`src/rtl/uop_pkg.sv`:
```
// Shared types and sizing for the uop buffer: default geometry, line layout and controller FSM states.
// Optional perf counters in uop_buf_ctrl are enabled with the macro UOP_BUF_CTRL_PERF_EN.
package uop_pkg;

  localparam int UOP_BUF_SIZE           = 64;
  localparam int UOP_BUF_WIDTH          = 72;
  localparam int MAX_PREDICT_DEPTH_BITS = 4;
  localparam int STARVE_LIMIT           = 4;

  // One buffer line: two instructions plus one branch tag per instruction.
  typedef struct packed {
    logic [31:0]                       instr_1;
    logic [31:0]                       instr_2;
    logic [MAX_PREDICT_DEPTH_BITS-1:0] tag_1;
    logic [MAX_PREDICT_DEPTH_BITS-1:0] tag_2;
  } uop_line_t;

  typedef enum logic {
    IDLE = 1'b0,
    RD   = 1'b1
  } ctrl_state_t;

endpackage

```
`src/rtl/uop_buf_ctrl_if.sv`:
```
// Fill, fetch and RAM-port signals of the uop buffer controller.
// The slave modport is the controller; the master modport is its surroundings.
interface uop_buf_ctrl_if #(
  parameter int WIDTH = uop_pkg::UOP_BUF_WIDTH,
  parameter int SIZE  = uop_pkg::UOP_BUF_SIZE
);
  localparam int AW = $clog2(SIZE);

  logic             fill_valid;
  logic [WIDTH-1:0] fill_data;
  logic             fill_ready;
  logic             fetch_req;
  logic             fetch_valid;
  logic [WIDTH-1:0] fetch_data;
  logic             ram_en;
  logic             ram_we;
  logic [AW-1:0]    ram_addr;
  logic [WIDTH-1:0] ram_wdata;
  logic [WIDTH-1:0] ram_rdata;
  logic [AW:0]      count;
  logic             full;
  logic             empty;

  modport master (
    output fill_valid, fill_data, fetch_req, ram_rdata,
    input  fill_ready, fetch_valid, fetch_data, ram_en, ram_we, ram_addr,
           ram_wdata, count, full, empty
  );

  modport slave (
    input  fill_valid, fill_data, fetch_req, ram_rdata,
    output fill_ready, fetch_valid, fetch_data, ram_en, ram_we, ram_addr,
           ram_wdata, count, full, empty
  );

endinterface

```
`src/rtl/uop_buf_arb.sv`:
```
// RAM port arbiter: read normally wins, but a fill that has lost STARVE_LIMIT
// consecutive cycles to fetch gets the next one.
module uop_buf_arb #(
  parameter int STARVE_LIMIT = uop_pkg::STARVE_LIMIT
) (
  input  logic clk,
  input  logic reset,
  input  logic clear,
  input  logic rd_req,
  input  logic wr_req,
  output logic rd_gnt,
  output logic wr_gnt
);
  import uop_pkg::*;

  logic [3:0] starve_cnt_reg;
  logic [3:0] starve_cnt_next;
  logic       starved;

  assign starved = (starve_cnt_reg == 4'(STARVE_LIMIT));

  // Reset is folded in so the RAM port stays quiet while reset is held.
  always_comb begin
    wr_gnt = 1'b0;
    rd_gnt = 1'b0;
    if (!reset && !clear) begin
      wr_gnt = wr_req && (!rd_req || starved);
      rd_gnt = rd_req && !wr_gnt;
    end
  end

  always_comb begin
    starve_cnt_next = starve_cnt_reg;
    if (clear || wr_gnt || !wr_req) begin
      starve_cnt_next = 4'd0;
    end else if (rd_gnt && !starved) begin
      starve_cnt_next = starve_cnt_reg + 4'd1;
    end
  end

  always_ff @(posedge clk or posedge reset) begin
    if (reset) begin
      starve_cnt_reg <= 4'd0;
    end else begin
      starve_cnt_reg <= starve_cnt_next;
    end
  end

endmodule

```
`src/rtl/uop_buf_ctrl.sv`:
```
// Uop buffer controller: shares the single-port uop RAM between fill and fetch,
// tracks pointers/occupancy, and strobes fetch_valid one cycle after each read.
// Define UOP_BUF_CTRL_PERF_EN to add the perf_fill_stall / perf_conflict counters.
module uop_buf_ctrl #(
  parameter int UOP_BUF_SIZE  = uop_pkg::UOP_BUF_SIZE,
  parameter int UOP_BUF_WIDTH = uop_pkg::UOP_BUF_WIDTH,
  parameter int STARVE_LIMIT  = uop_pkg::STARVE_LIMIT
) (
  input  logic           clk,
  input  logic           reset,
  input  logic           clear,
`ifdef UOP_BUF_CTRL_PERF_EN
  output logic [31:0]    perf_fill_stall,
  output logic [31:0]    perf_conflict,
`endif
  uop_buf_ctrl_if.slave  bus
);
  import uop_pkg::*;

  localparam int AW = $clog2(UOP_BUF_SIZE);
  localparam int CW = AW + 1;

  logic [AW-1:0] wr_ptr_reg;
  logic [AW-1:0] rd_ptr_reg;
  logic [CW-1:0] count_reg;
  ctrl_state_t   state_reg;
  ctrl_state_t   state_next;

  logic full_int;
  logic empty_int;
  logic rd_req;
  logic wr_req;
  logic rd_gnt;
  logic wr_gnt;

  assign full_int  = (count_reg == CW'(UOP_BUF_SIZE));
  assign empty_int = (count_reg == '0);
  assign rd_req    = bus.fetch_req && !empty_int;
  assign wr_req    = bus.fill_valid && !full_int;

  uop_buf_arb #(
    .STARVE_LIMIT (STARVE_LIMIT)
  ) u_arb (
    .clk    (clk),
    .reset  (reset),
    .clear  (clear),
    .rd_req (rd_req),
    .wr_req (wr_req),
    .rd_gnt (rd_gnt),
    .wr_gnt (wr_gnt)
  );

  // Grants are mutually exclusive, so count moves by at most one per cycle.
  always_ff @(posedge clk or posedge reset) begin
    if (reset) begin
      wr_ptr_reg <= '0;
      rd_ptr_reg <= '0;
      count_reg  <= '0;
    end else if (clear) begin
      wr_ptr_reg <= '0;
      rd_ptr_reg <= '0;
      count_reg  <= '0;
    end else begin
      if (wr_gnt) begin
        wr_ptr_reg <= wr_ptr_reg + 1'b1;
        count_reg  <= count_reg + 1'b1;
      end else if (rd_gnt) begin
        rd_ptr_reg <= rd_ptr_reg + 1'b1;
        count_reg  <= count_reg - 1'b1;
      end
    end
  end

  always_ff @(posedge clk or posedge reset) begin
    if (reset) begin
      state_reg <= IDLE;
    end else begin
      state_reg <= state_next;
    end
  end

  always_comb begin
    state_next = IDLE;
    if (!clear && rd_gnt) begin
      state_next = RD;
    end
  end

  assign bus.ram_en      = rd_gnt || wr_gnt;
  assign bus.ram_we      = wr_gnt;
  assign bus.ram_addr    = wr_gnt ? wr_ptr_reg : rd_ptr_reg;
  assign bus.ram_wdata   = bus.fill_data;
  assign bus.fill_ready  = wr_gnt;
  assign bus.fetch_valid = (state_reg == RD);
  assign bus.fetch_data  = bus.ram_rdata;
  assign bus.count       = count_reg;
  assign bus.full        = full_int;
  assign bus.empty       = empty_int;

`ifdef UOP_BUF_CTRL_PERF_EN
  logic [1:0] perf_inc;
  assign perf_inc = {rd_req && wr_req, bus.fill_valid && !wr_gnt};

  for (genvar gi = 0; gi < 2; gi++) begin : g_perf
    logic [31:0] cnt_reg;
    always_ff @(posedge clk or posedge reset) begin
      if (reset) begin
        cnt_reg <= '0;
      end else if (clear) begin
        cnt_reg <= '0;
      end else if (perf_inc[gi] && (cnt_reg != 32'hFFFF_FFFF)) begin
        cnt_reg <= cnt_reg + 32'd1;
      end
    end
  end

  assign perf_fill_stall = g_perf[0].cnt_reg;
  assign perf_conflict   = g_perf[1].cnt_reg;
`endif

endmodule
```
`src/flat_wrapper.sv`:
```
// flat-port wrapper written by rule: the top's interface ports become plain ports
module uop_buf_ctrl_flat import uop_pkg::*;
#(
  parameter int UOP_BUF_SIZE  = uop_pkg::UOP_BUF_SIZE,
  parameter int UOP_BUF_WIDTH = uop_pkg::UOP_BUF_WIDTH,
  parameter int STARVE_LIMIT  = uop_pkg::STARVE_LIMIT
)
  (clk, reset, clear, bus_fill_valid, bus_fill_data, bus_fetch_req, bus_ram_rdata, bus_fill_ready, bus_fetch_valid, bus_fetch_data, bus_ram_en, bus_ram_we, bus_ram_addr, bus_ram_wdata, bus_count, bus_full, bus_empty);
  uop_buf_ctrl_if bus_i ();
  input  logic clk;
  input  logic reset;
  input  logic clear;
  input wire logic [$bits(bus_i.fill_valid)-1:0] bus_fill_valid;
  input wire logic [$bits(bus_i.fill_data)-1:0] bus_fill_data;
  input wire logic [$bits(bus_i.fetch_req)-1:0] bus_fetch_req;
  input wire logic [$bits(bus_i.ram_rdata)-1:0] bus_ram_rdata;
  output wire logic [$bits(bus_i.fill_ready)-1:0] bus_fill_ready;
  output wire logic [$bits(bus_i.fetch_valid)-1:0] bus_fetch_valid;
  output wire logic [$bits(bus_i.fetch_data)-1:0] bus_fetch_data;
  output wire logic [$bits(bus_i.ram_en)-1:0] bus_ram_en;
  output wire logic [$bits(bus_i.ram_we)-1:0] bus_ram_we;
  output wire logic [$bits(bus_i.ram_addr)-1:0] bus_ram_addr;
  output wire logic [$bits(bus_i.ram_wdata)-1:0] bus_ram_wdata;
  output wire logic [$bits(bus_i.count)-1:0] bus_count;
  output wire logic [$bits(bus_i.full)-1:0] bus_full;
  output wire logic [$bits(bus_i.empty)-1:0] bus_empty;
  assign bus_i.fill_valid = bus_fill_valid;
  assign bus_i.fill_data = bus_fill_data;
  assign bus_i.fetch_req = bus_fetch_req;
  assign bus_i.ram_rdata = bus_ram_rdata;
  assign bus_fill_ready = bus_i.fill_ready;
  assign bus_fetch_valid = bus_i.fetch_valid;
  assign bus_fetch_data = bus_i.fetch_data;
  assign bus_ram_en = bus_i.ram_en;
  assign bus_ram_we = bus_i.ram_we;
  assign bus_ram_addr = bus_i.ram_addr;
  assign bus_ram_wdata = bus_i.ram_wdata;
  assign bus_count = bus_i.count;
  assign bus_full = bus_i.full;
  assign bus_empty = bus_i.empty;
  uop_buf_ctrl #(.UOP_BUF_SIZE(UOP_BUF_SIZE), .UOP_BUF_WIDTH(UOP_BUF_WIDTH), .STARVE_LIMIT(STARVE_LIMIT)) u_core (.clk(clk), .reset(reset), .clear(clear), .bus(bus_i));
endmodule
```
`config.mk`:
```
export PLATFORM = ihp-sg13g2
export DESIGN_NAME = uop_buf_ctrl_flat
export DESIGN_NICKNAME = d
export VERILOG_FILES = /design/src/rtl/uop_pkg.sv /design/src/rtl/uop_buf_ctrl_if.sv /design/src/rtl/uop_buf_arb.sv /design/src/rtl/uop_buf_ctrl.sv /design/src/flat_wrapper.sv
export SDC_FILE = /design/constraint.sdc
export NUM_CORES = 1
export LEC_CHECK = 0
export BUFFER_PORTS_ARGS = -buffer_cell sg13g2_buf_4
export CAP_MARGIN = 20
export CORE_AREA = 35 35 140 143
export DETAILED_ROUTE_END_ITERATION = 10
export DIE_AREA = 0 0 175 178
export GPL_TIMING_DRIVEN = 0
export MAX_ROUTING_LAYER = Metal4
export PLACE_DENSITY = 0.86
export SLEW_MARGIN = 20
export SYNTH_ARGS = -nofsm -noshare
export SYNTH_HDL_FRONTEND = slang
export SYNTH_SLANG_ARGS = --single-unit
```
`constraint.sdc`:
```
create_clock -name clk -period 2.1 [get_ports clk]
set_clock_uncertainty 0.15 [all_clocks]
set_input_delay 0.105 -clock clk [delete_from_list [all_inputs] [get_ports clk]]
set_output_delay 0.105 -clock clk [all_outputs]
set_load 0.02 [all_outputs]
```
==> impl.org, run 1 <==
** Route
- Wire segments on Metal4 add up to ~480 um in the final route.
- For this block, wires on Metal2 add up to 11,100 um.
- The count of nets left with antenna violations once routing finished came out at 0.
- After detailed routing, the Metal3 layer carries a little over 10,000 um of wire.
- After detailed routing, the number of remaining DRC violations is 0.
- Overall via count from detail_route :: roughly 2.4k
- First-pass detailed-route iteration total :: 4
- The routed design has approximately 22,000 um of wire.
- Dividing the detail-routed wire length by the instance count gives around 44 um.
- The detailed router used layers up to and including Metal4.
- Post-detailed-route via-to-cell ratio :: between 4 and 5
- After the first detailed-routing iteration, the DRC count stood at ~120.

** CTS
- The clock tree synthesis step divided the H-tree into 2 levels.
- Clock-pin slew was measured on the worst setup and hold paths at 0.05 ns.
- Root Buffer Master :: sg13g2_buf_4
- Insertion delay to the later sink of the worst-skew pair :: 0.19 ns
- In this run, CTS created clock tree buffers numbering 5.
- Clock tree from TritonCTS :: built
- Clock Tree Buf Depth :: 2
- CTS saw 24 sinks.

** Worst setup path
- Required time at the endpoint of the critical path :: roughly 1.9 ns
- Along the worst path, the maximum fanout reaches 8.
- For this design, the slowest cell found on the critical path is sg13g2_dfrbpq_1.
- Crit Path Category :: reg -> out
- STA classifies the critical path endpoint as a primary output.
- Reg-to-reg setup timing slack :: 0.34 ns
- Startpoint of the most critical register-to-register path :: u_core.bus.count[0]
- Kind of start point of the critical path :: register
- The most critical setup path has its startpoint at u_core.bus.count[0].
- The number of buffers and inverters on the critical path is 7.
- The critical path goes through buf_8, buf_2, nor4_2, a221oi_1, nor3_2, buf_8, buf_4, buf_4, buf_8, mux2_1, buf_4.
- Largest stage delay, worst path :: 0.20 ns
- Arrival @ worst endpoint :: 1.75 ns
- The cell family contributing the most delay on the critical path is buffers and inverters.

** Synthesis
- Sequential element share of the synthesized area :: about a third
- Ranked by total cell area, the synthesized netlist is headed by sg13g2_dfrbpq_1 32%, sg13g2_buf_1 29%, sg13g2_mux2_1 5.4%.
- For this run, the number of Yosys warnings is 1.
- Flops & latches, synth :: 24
- Instance count of the mapped netlist :: 303
- Cell area after synthesis :: 0.00367 sq mm
- The number of different library cells used by synthesis comes to 29.
- When the netlist entered floorplanning its net count stood at about 450.
- Fraction of synthesized cell area taken by the top area cell type :: between 30 and 40%
- Most common cell in the netlist :: sg13g2_buf_1
- The average instance in the mapped netlist occupies roughly 12 sq um.
- Leading register cell type out of synthesis :: sg13g2_dfrbpq_1
- Cell accounting for the most synthesized area :: sg13g2_dfrbpq_1
- The commonest cells after synthesis are 146 x sg13g2_buf_1, 24 x sg13g2_dfrbpq_1, 20 x sg13g2_nor2_1.

** Global routing
- Vias in the first global route :: around 2.6k
- Entering global routing, the biggest net connects 9 pins.
- Across every metal layer, demand over resource in global routing totals about an eighth.
- Antenna violations before repair :: 0
- Overall overflow remaining after global route :: 0
- First-pass GRT wire length :: 27,900 um

** Die
- In this run the count of I/O pins placed on the die edge is 312.
- Measured along the y axis, the die boundary spans between 150 and 200 um.
- The floorplan step set the die width to 175 um.
- Standard-cell rows :: 27
- The region available for standard cell placement spans 0.0107 sq mm.
- Die Area :: ~0.031 sq mm
- For this floorplan the total number of well-tap instances is 0.
- Once the floorplan was initialized, standard cells occupied 34.3% of the core.

** Power
- Dividing total power by cell area gives a power density of around 260 mW/mm^2.
- In this run the static leakage power is between 300 and 400 nW.
- Worst vdd ir :: around 3.6 mV

** STA
- The number of failing hold endpoints at the final stage was 0.
- Number of max-slew violations in the final report :: 0
- Number of failing setup endpoints in the final timing report :: 0
- Setup repair after global routing left no endpoint under its margin.
- Min setup slack post-route :: a little under 0.1 ns
- Dividing the final minimum period by the clock period gives around 95%.
- Tmin final :: around 2.0 ns
- Tightest Pin Transition :: 0.259 ns
- Max-fanout violation count :: 0
- In this run the tightest slew margin relative to its limit is between 80% and 90%.
- Maximum clock frequency :: between 400 and 500 MHz

** Cells and area
- Once layout is complete, the cells apart from fillers number between 400 and 500.
- After the last flow step, the layout net total stands at approximately 640.
- The finished cells cover ~0.0063 sq mm.
- The register with the most flip-flops in the layout has 7 of them.
- The number of antenna diodes in the final layout is 0.
- From synthesis to final layout, the design area changed by 72.1%.
- Fraction of layout instances using a drive strength above 1 :: 37.1%

** Placement
- The congestion estimate from routability-driven global placement came to roughly 0.93.
- Detailed placement finished with a half-perimeter wire length of ~21,000 um.
- Post-placement worst setup slack :: -0.195 ns
- Including well taps, the total number of placed cells is 479.
- In this run the tool buffered the top-level ports with 166 buffer cells.
- Instance area at placement :: 0.00615 sq mm

** Flow run
- The tool flagged a number of max-cap violations equal to 0.

** Worst hold path
- Worst min-delay path startpoint :: bus_fill_valid
- The min-delay analysis places its worst path in the category in -> reg.

** Status
- The run finished with clean final reports.
[what timing repair did]
action | in CTS | in global routing
pin swaps | 3 | 4
hold buffers | 2 | 0
setup buffers | 3 | 1
gates resized for setup | 3 | 4
hold endpoints to repair | 2 | 0
endpoints found under the setup margin | 11 | 3
[cells in the final DEF, fill, tap and decap left out, drive strengths merged, types with 8 or more instances in the layout]
| cell type | Yosys | routed |
|---|---|---|
| buf | 150 | 335 |
| dfrbpq | 24 | 24 |
| nor2 | 20 | 20 |
| mux2 | 11 | 11 |
| xor2 | 11 | 11 |
| o21ai | 11 | 11 |
| and2 | 9 | 9 |
| nand3 | 9 | 9 |
| inv | 9 | 9 |
| nand2 | 8 | 8 |
[metal layers]
| layer | up-vias | global-route usage [%] |
|---|---|---|
| Metal5 | - | - |
| Metal3 | 52 | 14.9 |
| Metal1 | 1228 | - |
| Metal2 | 1114 | 20.9 |
| Metal4 | 0 | 0.623 |
[path summary, 6_finish.rpt]
kind / endpoint / cells past startpoint
setup / recovery: bus_ram_addr[2] / 11
hold / removal: u_core.u_arb.starve_cnt_reg[2] / 4
setup reg to reg: u_core.bus.count[5] / 10
hold reg to reg: u_core.rd_ptr_reg[3] / 1
max in group asynchronous: u_core.wr_ptr_reg[1] / 5
min in group asynchronous: u_core.u_arb.starve_cnt_reg[2] / 3
[logic make-up after synthesis]
kind of cell | count (synthesis) | share of synthesized area [%]
AOI/OAI and AO/OA | 22 | 6.19
buffers and inverters | 159 | 32.2
DFF | 24 | 32.1
muxes | 11 | 5.44
xor gates and xnor gates | 15 | 5.94
and+or+nand+nor | 72 | 18.2
[tightest hold or removal path, delay by kind of cell]
| kind | cells | cell delay, ns |
|---|---|---|
| AOI/OAI and AO/OA | 1 | 0.04 |
| buffers and inverters | 1 | 0.07 |
| and+or+nand+nor | 2 | 0.14 |
[area by class of cell]
type,count,area (sq um)
Fill cell,561,4370
Timing Repair Buffer,182,2570
Multi-Input combinational cell,120,1320
Sequential cell,24,1180
Buffer,150,1130
Clock buffer,5,72.6
Inverter,9,49.0
[stage by stage]
step	utilization [%]	setup TNS [ns]	power, mW	hold WS, ns
floorplan	-	0	1.09	0.0715
global placement	56.9	0	1.40	0.155
detailed placement	57.6	-0.968	1.43	0.0894
CTS	58.8	0	1.63	0.0368
global route	59.1	0	1.69	0.0619
finish	59.1	0	1.62	0.0497
[power by group]
part           internal [mW]  total, mW  switching [mW]
sequential             0.679      0.716          0.0371
combinational          0.351      0.718           0.368
clock                 0.0879      0.189           0.100
total                   1.12       1.62           0.505
(Power assumes the default switching activity.)
==> run 2, diff against run 1 <==
--- a/config.mk
+++ b/config.mk
@@ -5,14 +5,16 @@
 export SDC_FILE = /design/constraint.sdc
 export NUM_CORES = 1
 export LEC_CHECK = 0
+export ABC_AREA = 1
 export BUFFER_PORTS_ARGS = -buffer_cell sg13g2_buf_4
 export CAP_MARGIN = 20
-export CORE_AREA = 35 35 140 143
+export CORE_AREA = 35 35 139 142
 export DETAILED_ROUTE_END_ITERATION = 10
-export DIE_AREA = 0 0 175 178
+export DIE_AREA = 0 0 174 177
 export GPL_TIMING_DRIVEN = 0
 export MAX_ROUTING_LAYER = Metal4
-export PLACE_DENSITY = 0.86
+export PLACE_DENSITY = 0.87
+export RECOVER_POWER = 50
 export SLEW_MARGIN = 20
 export SYNTH_ARGS = -nofsm -noshare
 export SYNTH_HDL_FRONTEND = slang
==> run 2 against run 1 <==
Worst hold slack gained 0.0074 ns. Power grew 12%. Non-clock buffer count shrank 10. First-iteration DRC count grew 11%. Largest power group unchanged.
==> impl.org, run 2 <==
** Status
- Status :: complete, no violations (unchanged)

** CTS
- Clock Tree Buf Depth :: 2 (unchanged)
- The TritonCTS buffer count was 5 (unchanged).
- The count of H-tree levels built during CTS was 2 (unchanged).
- The clock network latency to the later pin of the worst-skew pair came to 0.20 ns (was 0.19 ns).
- Hold-fix buffers at CTS :: 0 (was 2)
- Clock-pin slew of the registers on the worst-case setup and hold paths :: 0.05 ns (about the same)
- The TritonCTS clock tree was built (unchanged).
- The clock root buffer was sg13g2_buf_4 (unchanged).
- The number of sinks driven by the clock tree is 24 (unchanged).

** Power
- The leakage power was 355 nW (was 336 nW).
- Power density over cell area :: 339 mW/mm^2 (was 257 mW/mm^2)
- Worst vdd ir :: 4.36 mV (was 3.56 mV)
- The total power consumption of the routed design was 1.82 mW (was 1.62 mW).

** Synthesis
- Synth top cells by count: 147 x sg13g2_buf_1, 30 x sg13g2_nor2_1, 29 x sg13g2_inv_1 (was 146 x sg13g2_buf_1, 24 x sg13g2_dfrbpq_1, 20 x sg13g2_nor2_1).
- Sequential element share of the synthesized area :: 33.0% (was 32.1%)
- The biggest area consumer among synthesized cells was sg13g2_dfrbpq_1 (unchanged).
- The area of the mapped netlist is 0.00356 sq mm (was 0.00367 sq mm).
- The instance count of the mapped netlist is 329 (was 303).
- Cell variety after synth :: 23 (was 29)
- The dominant cell by count in the synthesized netlist is sg13g2_buf_1 (unchanged).
- Synth warnings :: 1 (unchanged)
- Fraction of synthesized cell area taken by the top area cell type :: 33.0% (was 32.1%)
- Leading register cell type out of synthesis :: sg13g2_dfrbpq_1 (unchanged)
- Synthesized area divided by synthesized cell count :: 10.8 sq um (was 12.1 sq um)
- Dominant cells by area after synthesis: sg13g2_dfrbpq_1 33%, sg13g2_buf_1 30%, sg13g2_nor2_1 6.1% (was sg13g2_dfrbpq_1 32%, sg13g2_buf_1 29%, sg13g2_mux2_1 5.4%).
- The net count after synthesis came to 478 (was 452).
- The register bit total from synthesis was 24 (unchanged).

** Route
- The per-cell routed wire length was 38.0 um (was 44.2 um).
- The remaining number of nets flagged by the antenna check after routing was 0 (unchanged).
- WL Metal2 :: 10,100 um (was 11,100 um)
- Number of DRC violations after detailed-routing iteration 0 :: 136 (was 123)
- Remaining DRCs :: 0 (unchanged)
- Total wire length after detailed routing :: 19,300 um (was 21,700 um)
- Post-detailed-route via-to-cell ratio :: 4.63 (was 4.89)
- The length of routed Metal4 wiring is 197 um (was 477 um).
- Routed wire length on Metal3 :: 9020 um (was 10,100 um)
- Overall via count from detail_route :: 2,356 (was 2,394)
- The number of detailed-routing iterations run before antenna repair is 4 (unchanged).

** STA
- Setup repair after global routing missed its margin :: no (unchanged)
- Hold violation count in the final report :: 0 (unchanged)
- Number of failing setup endpoints in the final timing report :: 0 (unchanged)
- Number of max-slew violations in the final report :: 0 (unchanged)
- Normalized max-slew margin :: 90.6% (was 89.7%)
- The share of the clock period used by the worst path after layout was 91.5% (was 95.4%).
- Total negative slack for setup checks :: 0 ns (unchanged)
- The shortest period the worst path allows was 1.92 ns (was 2.00 ns).
- Maximum clock frequency :: 520 MHz (was 499 MHz)
- Tightest Pin Transition :: 0.234 ns (was 0.259 ns)
- The number of max-fanout violations in the final report came to 0 (unchanged).

** Die
- The cell row count is 27 (unchanged).
- The initial cell density of the core came to 33.6% (was 34.3%).
- The overall die height came to 177 um (was 178 um).
- Horizontal die dimension :: 174 um (was 175 um)
- The area inside the core boundary came to 0.0106 sq mm (was 0.0107 sq mm).
- The number of top-level design ports is 312 (unchanged).
- Die Area :: 0.0308 sq mm (was 0.0312 sq mm)
- The number of tap cells added at floorplan came to 0 (unchanged).

** Global routing
- The global-route wire length before repair came to 24,900 um (was 27,900 um).
- Vias in the first global route :: 2,416 (was 2,599)
- The remaining global-route overflow was 0 (unchanged).
- The initial antenna violation count is 0 (unchanged).
- The largest net degree at the start of global routing is 9 (unchanged).
- Total track usage :: 11.1% (was 12.4%)

** Placement
- The count of buffers from port buffering came to 167 (was 166).
- Final GP Congestion :: 0.809 (was 0.934)
- The post-detailed-placement half-perimeter wirelength came to 18,300 um (was 20,600 um).

** Cells and area
- Most common cell after layout, fill and taps aside :: sg13g2_buf_1 (was sg13g2_buf_4)
- Flip-flop count of the largest register, all copies and words added :: 7 (unchanged)
- Highest-count cells in the layout ignoring fill and taps: 258 x sg13g2_buf_1, 67 x sg13g2_buf_4, 30 x sg13g2_nor2_1 (was 173 x sg13g2_buf_4, 157 x sg13g2_buf_1, 24 x sg13g2_dfrbpq_1).
- Antenna Diode Count :: 0 (unchanged)
- Fraction of layout instances using a drive strength above 1 :: 17.1% (was 37.1%)
- The final net count was 660 (was 641).
- Synth-to-layout area growth :: 50.5% (was 72.1%)

** Worst setup path
- The arrival time of data at the critical path endpoint is 1.67 ns (was 1.75 ns).
- CP max stage cell :: sg13g2_dfrbpq_1 (unchanged)
- Critical path fanouts, max :: 8 (unchanged)
- Combined buffer and inverter count along the critical path :: 5 (was 7)
- Critical path cell sequence :: nor2_2, nand2_2, nor2_1, nor2b_2, inv_2, nor3_2, buf_2, buf_1, buf_2, mux2_1, buf_4 (was buf_8, buf_2, nor4_2, a221oi_1, nor3_2, buf_8, buf_4, buf_4, buf_8, mux2_1, buf_4)
- Element type at the critical path end :: primary output (unchanged)
- The endpoint required time on the critical path was 1.85 ns (about the same).
- The startpoint-to-endpoint class of the critical path was reg -> out (unchanged).
- Largest stage delay, worst path :: 0.28 ns (was 0.20 ns)
- Gate family responsible for the most delay along the worst path :: buffers and inverters (unchanged)
- Counting stages on the worst path, the most repeated cell is sg13g2_buf_2.
- Kind of start point of the critical path :: register (unchanged)

** Worst hold path
- The worst min-delay path class is in -> reg (unchanged).

** Flow run
- Number of max-capacitance violations reported :: 0 (unchanged)
run 2: cell count changes after synthesis, sizes merged, moves of 6 or more:
| cell | before | now |
|---|---|---|
| xor2 | 11 | 0 |
| and2 | 9 | 1 |
| a21o | 6 | 0 |
| mux2 | 11 | 2 |
| nor3 | 6 | 13 |
| nand3 | 9 | 2 |
| inv | 9 | 32 |
| nor2 | 20 | 37 |
| nand2 | 8 | 28 |
| a21oi | 4 | 16 |
run 2: layer usage:
| layer | track usage (%) | part of all wire (%) |
|---|---|---|
| Metal5 | - | 0 |
| Metal4 | 0.0858 | 1.0 |
| Metal3 | 13.5 | 47 |
| Metal2 | 19.2 | 52 |
run 2: layout make-up:
type / count / area, sq um
Clock buffer: 5 / 72.6
Fill cell: 670 / 5230
Timing Repair Buffer: 175 / 1720
Multi-Input combinational cell: 126 / 1130
Buffer: 147 / 1070
Sequential cell: 24 / 1180
Inverter: 32 / 183
run 2: kinds of logic (layout without fill, tap and decap cells):
group                     count (synthesis)  after routing  synth area share, %
xor gates and xnor gates                  4              4                 1.63
AOI/OAI and AO/OA                        29             29                 7.54
DFF                                      24             24                 33.0
and+or+nand+nor                          91             91                 21.7
muxes                                     2              2                 1.02
buffers and inverters                   179            359                 35.1
run 2: metrics by stage:
stage               cells  util (%)  worst slack (ns)  area, sq um  hold slack, ns
global route          509      50.6            0.0327         5360          0.0494
detailed placement    504      57.1             0.185         6040           0.127
global placement      496      56.6             0.234         5980           0.126
CTS                   509      57.8            0.0117         6110          0.0475
finish                509      50.6             0.178         5360          0.0571
floorplan             329         -             0.349         3560           0.111
run 2: worst paths after layout:
path,depth (start not counted),start,slack (ns),end
max in group asynchronous,4,reset,1.42,u_core.rd_ptr_reg[0]
worst max-delay path,11,u_core.bus.count[0],0.18,bus_ram_addr[2]
worst min-delay path,4,reset,0.06,u_core.bus.fetch_valid
worst max register to register,16,u_core.bus.count[0],0.25,u_core.wr_ptr_reg[5]
worst min register to register,1,u_core.rd_ptr_reg[5],0.14,u_core.rd_ptr_reg[5]
min in group asynchronous,4,reset,0.26,u_core.bus.count[4]
run 2: worst min-delay path, stage by stage:
cell and delay, ns:
sg13g2_buf_4 0.07, sg13g2_nor2_1 0.05, sg13g2_nand2_1 0.06, sg13g2_nor2_1 0.08
run 2: power breakdown:
part           switching, mW  total [mW]  internal, mW
Combinational          0.499       0.841         0.341
Sequential            0.0534       0.784         0.730
Clock                  0.104       0.193        0.0880
run 2: what timing repair did:
| action | CTS | global route |
|---|---|---|
| gates resized for setup | 0 | 2 |
| setup endpoints to repair | 0 | 6 |
| setup buffers | 0 | 0 |
==> run 3, diff against run 2 <==
--- a/config.mk
+++ b/config.mk
@@ -8,9 +8,9 @@
 export ABC_AREA = 1
 export BUFFER_PORTS_ARGS = -buffer_cell sg13g2_buf_4
 export CAP_MARGIN = 20
-export CORE_AREA = 35 35 139 142
+export CORE_AREA = 18 18 122 125
 export DETAILED_ROUTE_END_ITERATION = 10
-export DIE_AREA = 0 0 174 177
+export DIE_AREA = 0 0 140 143
 export GPL_TIMING_DRIVEN = 0
 export MAX_ROUTING_LAYER = Metal4
 export PLACE_DENSITY = 0.87
==> run 3 against run 2 <==
Maximum frequency grew 1.1%. Critical path depth is the same. Sequential power about the same. Cell count did not move. Wire length shrank 32%. Die area down 35%. Cell area is the same. Non-clock buffer count unchanged. Sequential share of layout area is the same. First-iteration DRC count down 44%. Power decreased by 1.8%. Combinational power decreased by 3.4%.
==> impl.org, run 3 (synthesis results as in run 2) <==
** Route
- The top layer used by detailed routing was Metal4 (unchanged).
- Routed wire length on Metal3 :: 5760 um (was 9020 um)
- Total wire length after detailed routing :: 13,200 um (was 19,300 um)
- Overall via count from detail_route :: 2,256 (was 2,356)
- The count of routing violations after the opening detailed-route iteration came to 76 (was 136).
- The per-cell routed wire length came to 25.9 um (was 38.0 um).
- The number of detailed-routing iterations run before antenna repair was 4 (unchanged).
- Post-detailed-route via-to-cell ratio :: 4.43 (was 4.63)
- Count of nets left with antenna violations after detail routing :: 0 (unchanged)
- The length of routed Metal4 wiring was 145 um (was 197 um).
- The residual DRC count is 0 (unchanged).
- WL Metal2 :: 7280 um (was 10,100 um)

** CTS
- The maximum clock path buffer count came to 2 (unchanged).
- The post-cts hold buffer count is 0 (unchanged).
- The post-cts gate resize count is 0 (unchanged).
- Setup fix buffers added after clock tree synthesis :: 0 (unchanged)
- Clock-pin slew of the registers on the worst-case setup and hold paths :: 0.05 ns (about the same)
- Insertion delay to the later sink of the worst-skew pair :: 0.19 ns (was 0.20 ns)
- TritonCTS Buffers :: 5 (unchanged)
- Root Buffer Master :: sg13g2_buf_4 (unchanged)
- The count of H-tree levels built during CTS came to 2 (unchanged).
- The TritonCTS clock tree is built (unchanged).
- Total clock sinks :: 24 (unchanged)

** STA
- Number of max-slew violations in the final report :: 0 (unchanged)
- The number of max-fanout violations in the final report came to 0 (unchanged).
- Total negative slack for setup checks :: 0 ns (unchanged)
- Setup repair after global routing missed its margin :: no (unchanged)
- The final count of negative-setup-slack endpoints was 0 (unchanged).
- Post-route clock period utilization :: 90.5% (was 91.5%)
- Normalized max-slew margin :: 90.6% (about the same)
- Min setup slack post-route :: 0.199 ns (was 0.178 ns)
- Maximum clock frequency :: 526 MHz (was 520 MHz)
- Tightest Pin Transition :: 0.237 ns (was 0.234 ns)
- Hold violation count in the final report :: 0 (unchanged)
- Tmin final :: 1.90 ns (was 1.92 ns)
- Hold Worst Slack :: 0.0485 ns (was 0.0571 ns)

** Die
- The area inside the core boundary is 0.0110 sq mm (was 0.0106 sq mm).
- The overall die height is 143 um (was 177 um).
- The cell row count is 28 (was 27).
- The number of tap cells added at floorplan was 0 (unchanged).
- Die Area :: 0.0200 sq mm (was 0.0308 sq mm)
- The initial cell density of the core came to 32.4% (was 33.6%).
- The number of top-level design ports was 312 (unchanged).
- Horizontal die dimension :: 140 um (was 174 um)

** Worst setup path
- The startpoint of the most critical register-to-register path is u_core.bus.count[0] (unchanged).
- Reg-to-reg setup timing slack :: 0.21 ns (was 0.25 ns)
- Critical path fanouts, max :: 8 (unchanged)
- The worst setup path endpoint is bus_ram_addr[2] (unchanged).
- The worst reg-to-reg path cell count is 16 (unchanged).
- Reg-to-reg critical path endpoint :: u_core.wr_ptr_reg[5] (unchanged)
- The critical path's largest stage delay was 0.28 ns (about the same).
- Critical path cell sequence :: nor2_2, nand2_2, nor2_1, nor2b_2, inv_2, nor3_2, buf_2, buf_1, buf_2, mux2_1, buf_4 (unchanged)
- The endpoint required time on the critical path is 1.85 ns (about the same).
- Worst setup path startpoint :: u_core.bus.count[0] (unchanged)
- Arrival @ worst endpoint :: 1.65 ns (was 1.67 ns)
- Crit Path Category :: reg -> out (unchanged)
- The capturing element type of the critical path is a primary output (unchanged).
- Kind of start point of the critical path :: register (unchanged)
- The most used cell along the critical path is sg13g2_buf_2 (unchanged).
- The library cell contributing the largest single delay on the critical path is sg13g2_dfrbpq_1 (unchanged).

** Cells and area
- Highest-count cells in the layout ignoring fill and taps: 258 x sg13g2_buf_1, 67 x sg13g2_buf_4, 30 x sg13g2_nor2_1 (unchanged).
- The final net count is 660 (unchanged).
- Count of placed standard cells in the final layout, fillers left out :: 509 (unchanged)
- Footprint of the flip-flops and latches :: 0.00118 sq mm (unchanged)
- The layout cell share with drive strength beyond 1 was 17.1% (unchanged).
- The most common library cell in the layout ignoring fill and taps is sg13g2_buf_1 (unchanged).
- Final core utilization :: 48.8% (was 50.6%)
- The flip-flop count of the largest register, all copies and words added was 7 (unchanged).
- Area of combinational cells with multiple inputs :: 0.00113 sq mm (unchanged)
- The final non-filler cell area was 0.00536 sq mm (unchanged).
- Antenna Diode Count :: 0 (unchanged)
- Synth-to-layout area growth :: 50.5% (unchanged)
- The number of inserted filler cells in the final layout came to 710 (was 670).

** Global routing
- The number of global-route vias before repair was 2,313 (was 2,416).
- The largest net degree at the start of global routing was 9 (unchanged).
- First-pass GRT wire length :: 18,100 um (was 24,900 um)
- The total routing usage reported by global routing came to 11.6% (was 11.1%).
- The initial antenna violation count came to 0 (unchanged).
- Overall overflow remaining after global route :: 0 (unchanged)

** Placement
- The post-detailed-placement half-perimeter wirelength was 12,200 um (was 18,300 um).
- The final estimated routing congestion in global placement was 0.817 (was 0.809).
- The post-placement setup slack was 0.154 ns (was 0.185 ns).
- The instance count after placement with tap cells included came to 504 (unchanged).
- The count of buffers from port buffering came to 167 (unchanged).
- The placed cell area was 0.00604 sq mm (unchanged).

** Power
- Power density over cell area :: 333 mW/mm^2 (was 339 mW/mm^2)
- Leakage power of the design :: 378 nW (was 355 nW)
- Worst vdd ir :: 2.32 mV (was 4.36 mV)
- Sum of internal, switching and leakage power :: 1.78 mW (was 1.82 mW)

** Flow run
- The number of violations of the max-capacitance limit was 0 (unchanged).

** Worst hold path
- The worst min-delay path class was in -> reg (unchanged).

** Status
- Status: complete, no violations (unchanged).
run 3: cell counts in the layout (fill, tap and decap cells not counted):
Identical to the previous run, type by type.
run 3: critical path: cells and delay by family, from the launching register on:
family / cells / cell delay, ns
mux: 1 / 0.18
simple gates: 5 / 0.38
buf+inv: 5 / 0.59
flops: 1 / 0.28
run 3: area by class of cell:
class	instances	area share (%)
multi-input cells	126	21.2
repair buffers	175	32.2
clock buffers	5	1.36
inverters	32	3.42
flip-flops and latches	24	22.0
plain buffers	147	19.9
run 3: worst min path at each step:
stage                                        end  slack [ns]  cells past startpoint                  from
after global placement      u_core.rd_ptr_reg[5]        0.13                      1  u_core.rd_ptr_reg[5]
after detailed placement    u_core.rd_ptr_reg[5]        0.13                      1  u_core.rd_ptr_reg[5]
final                     u_core.bus.fetch_valid        0.05                      4                 reset
after floorplan             u_core.rd_ptr_reg[5]        0.11                      1  u_core.rd_ptr_reg[5]
after global routing      u_core.bus.fetch_valid        0.06                      4                 reset
after CTS                 u_core.bus.fetch_valid        0.04                      4                 reset
run 3: power by group:
| group | internal, mW | total, mW | switching [mW] |
|---|---|---|---|
| combinational | 0.341 | 0.812 | 0.471 |
| sequential | 0.730 | 0.783 | 0.0523 |
| clock | 0.0880 | 0.189 | 0.101 |
run 3: per-layer routing:
| metal | up-vias | GRT usage (%) |
|---|---|---|
| Metal5 | - | - |
| Metal3 | 34 | 12.7 |
| Metal4 | 0 | 0 |
| Metal2 | 972 | 21.8 |
| Metal1 | 1250 | - |
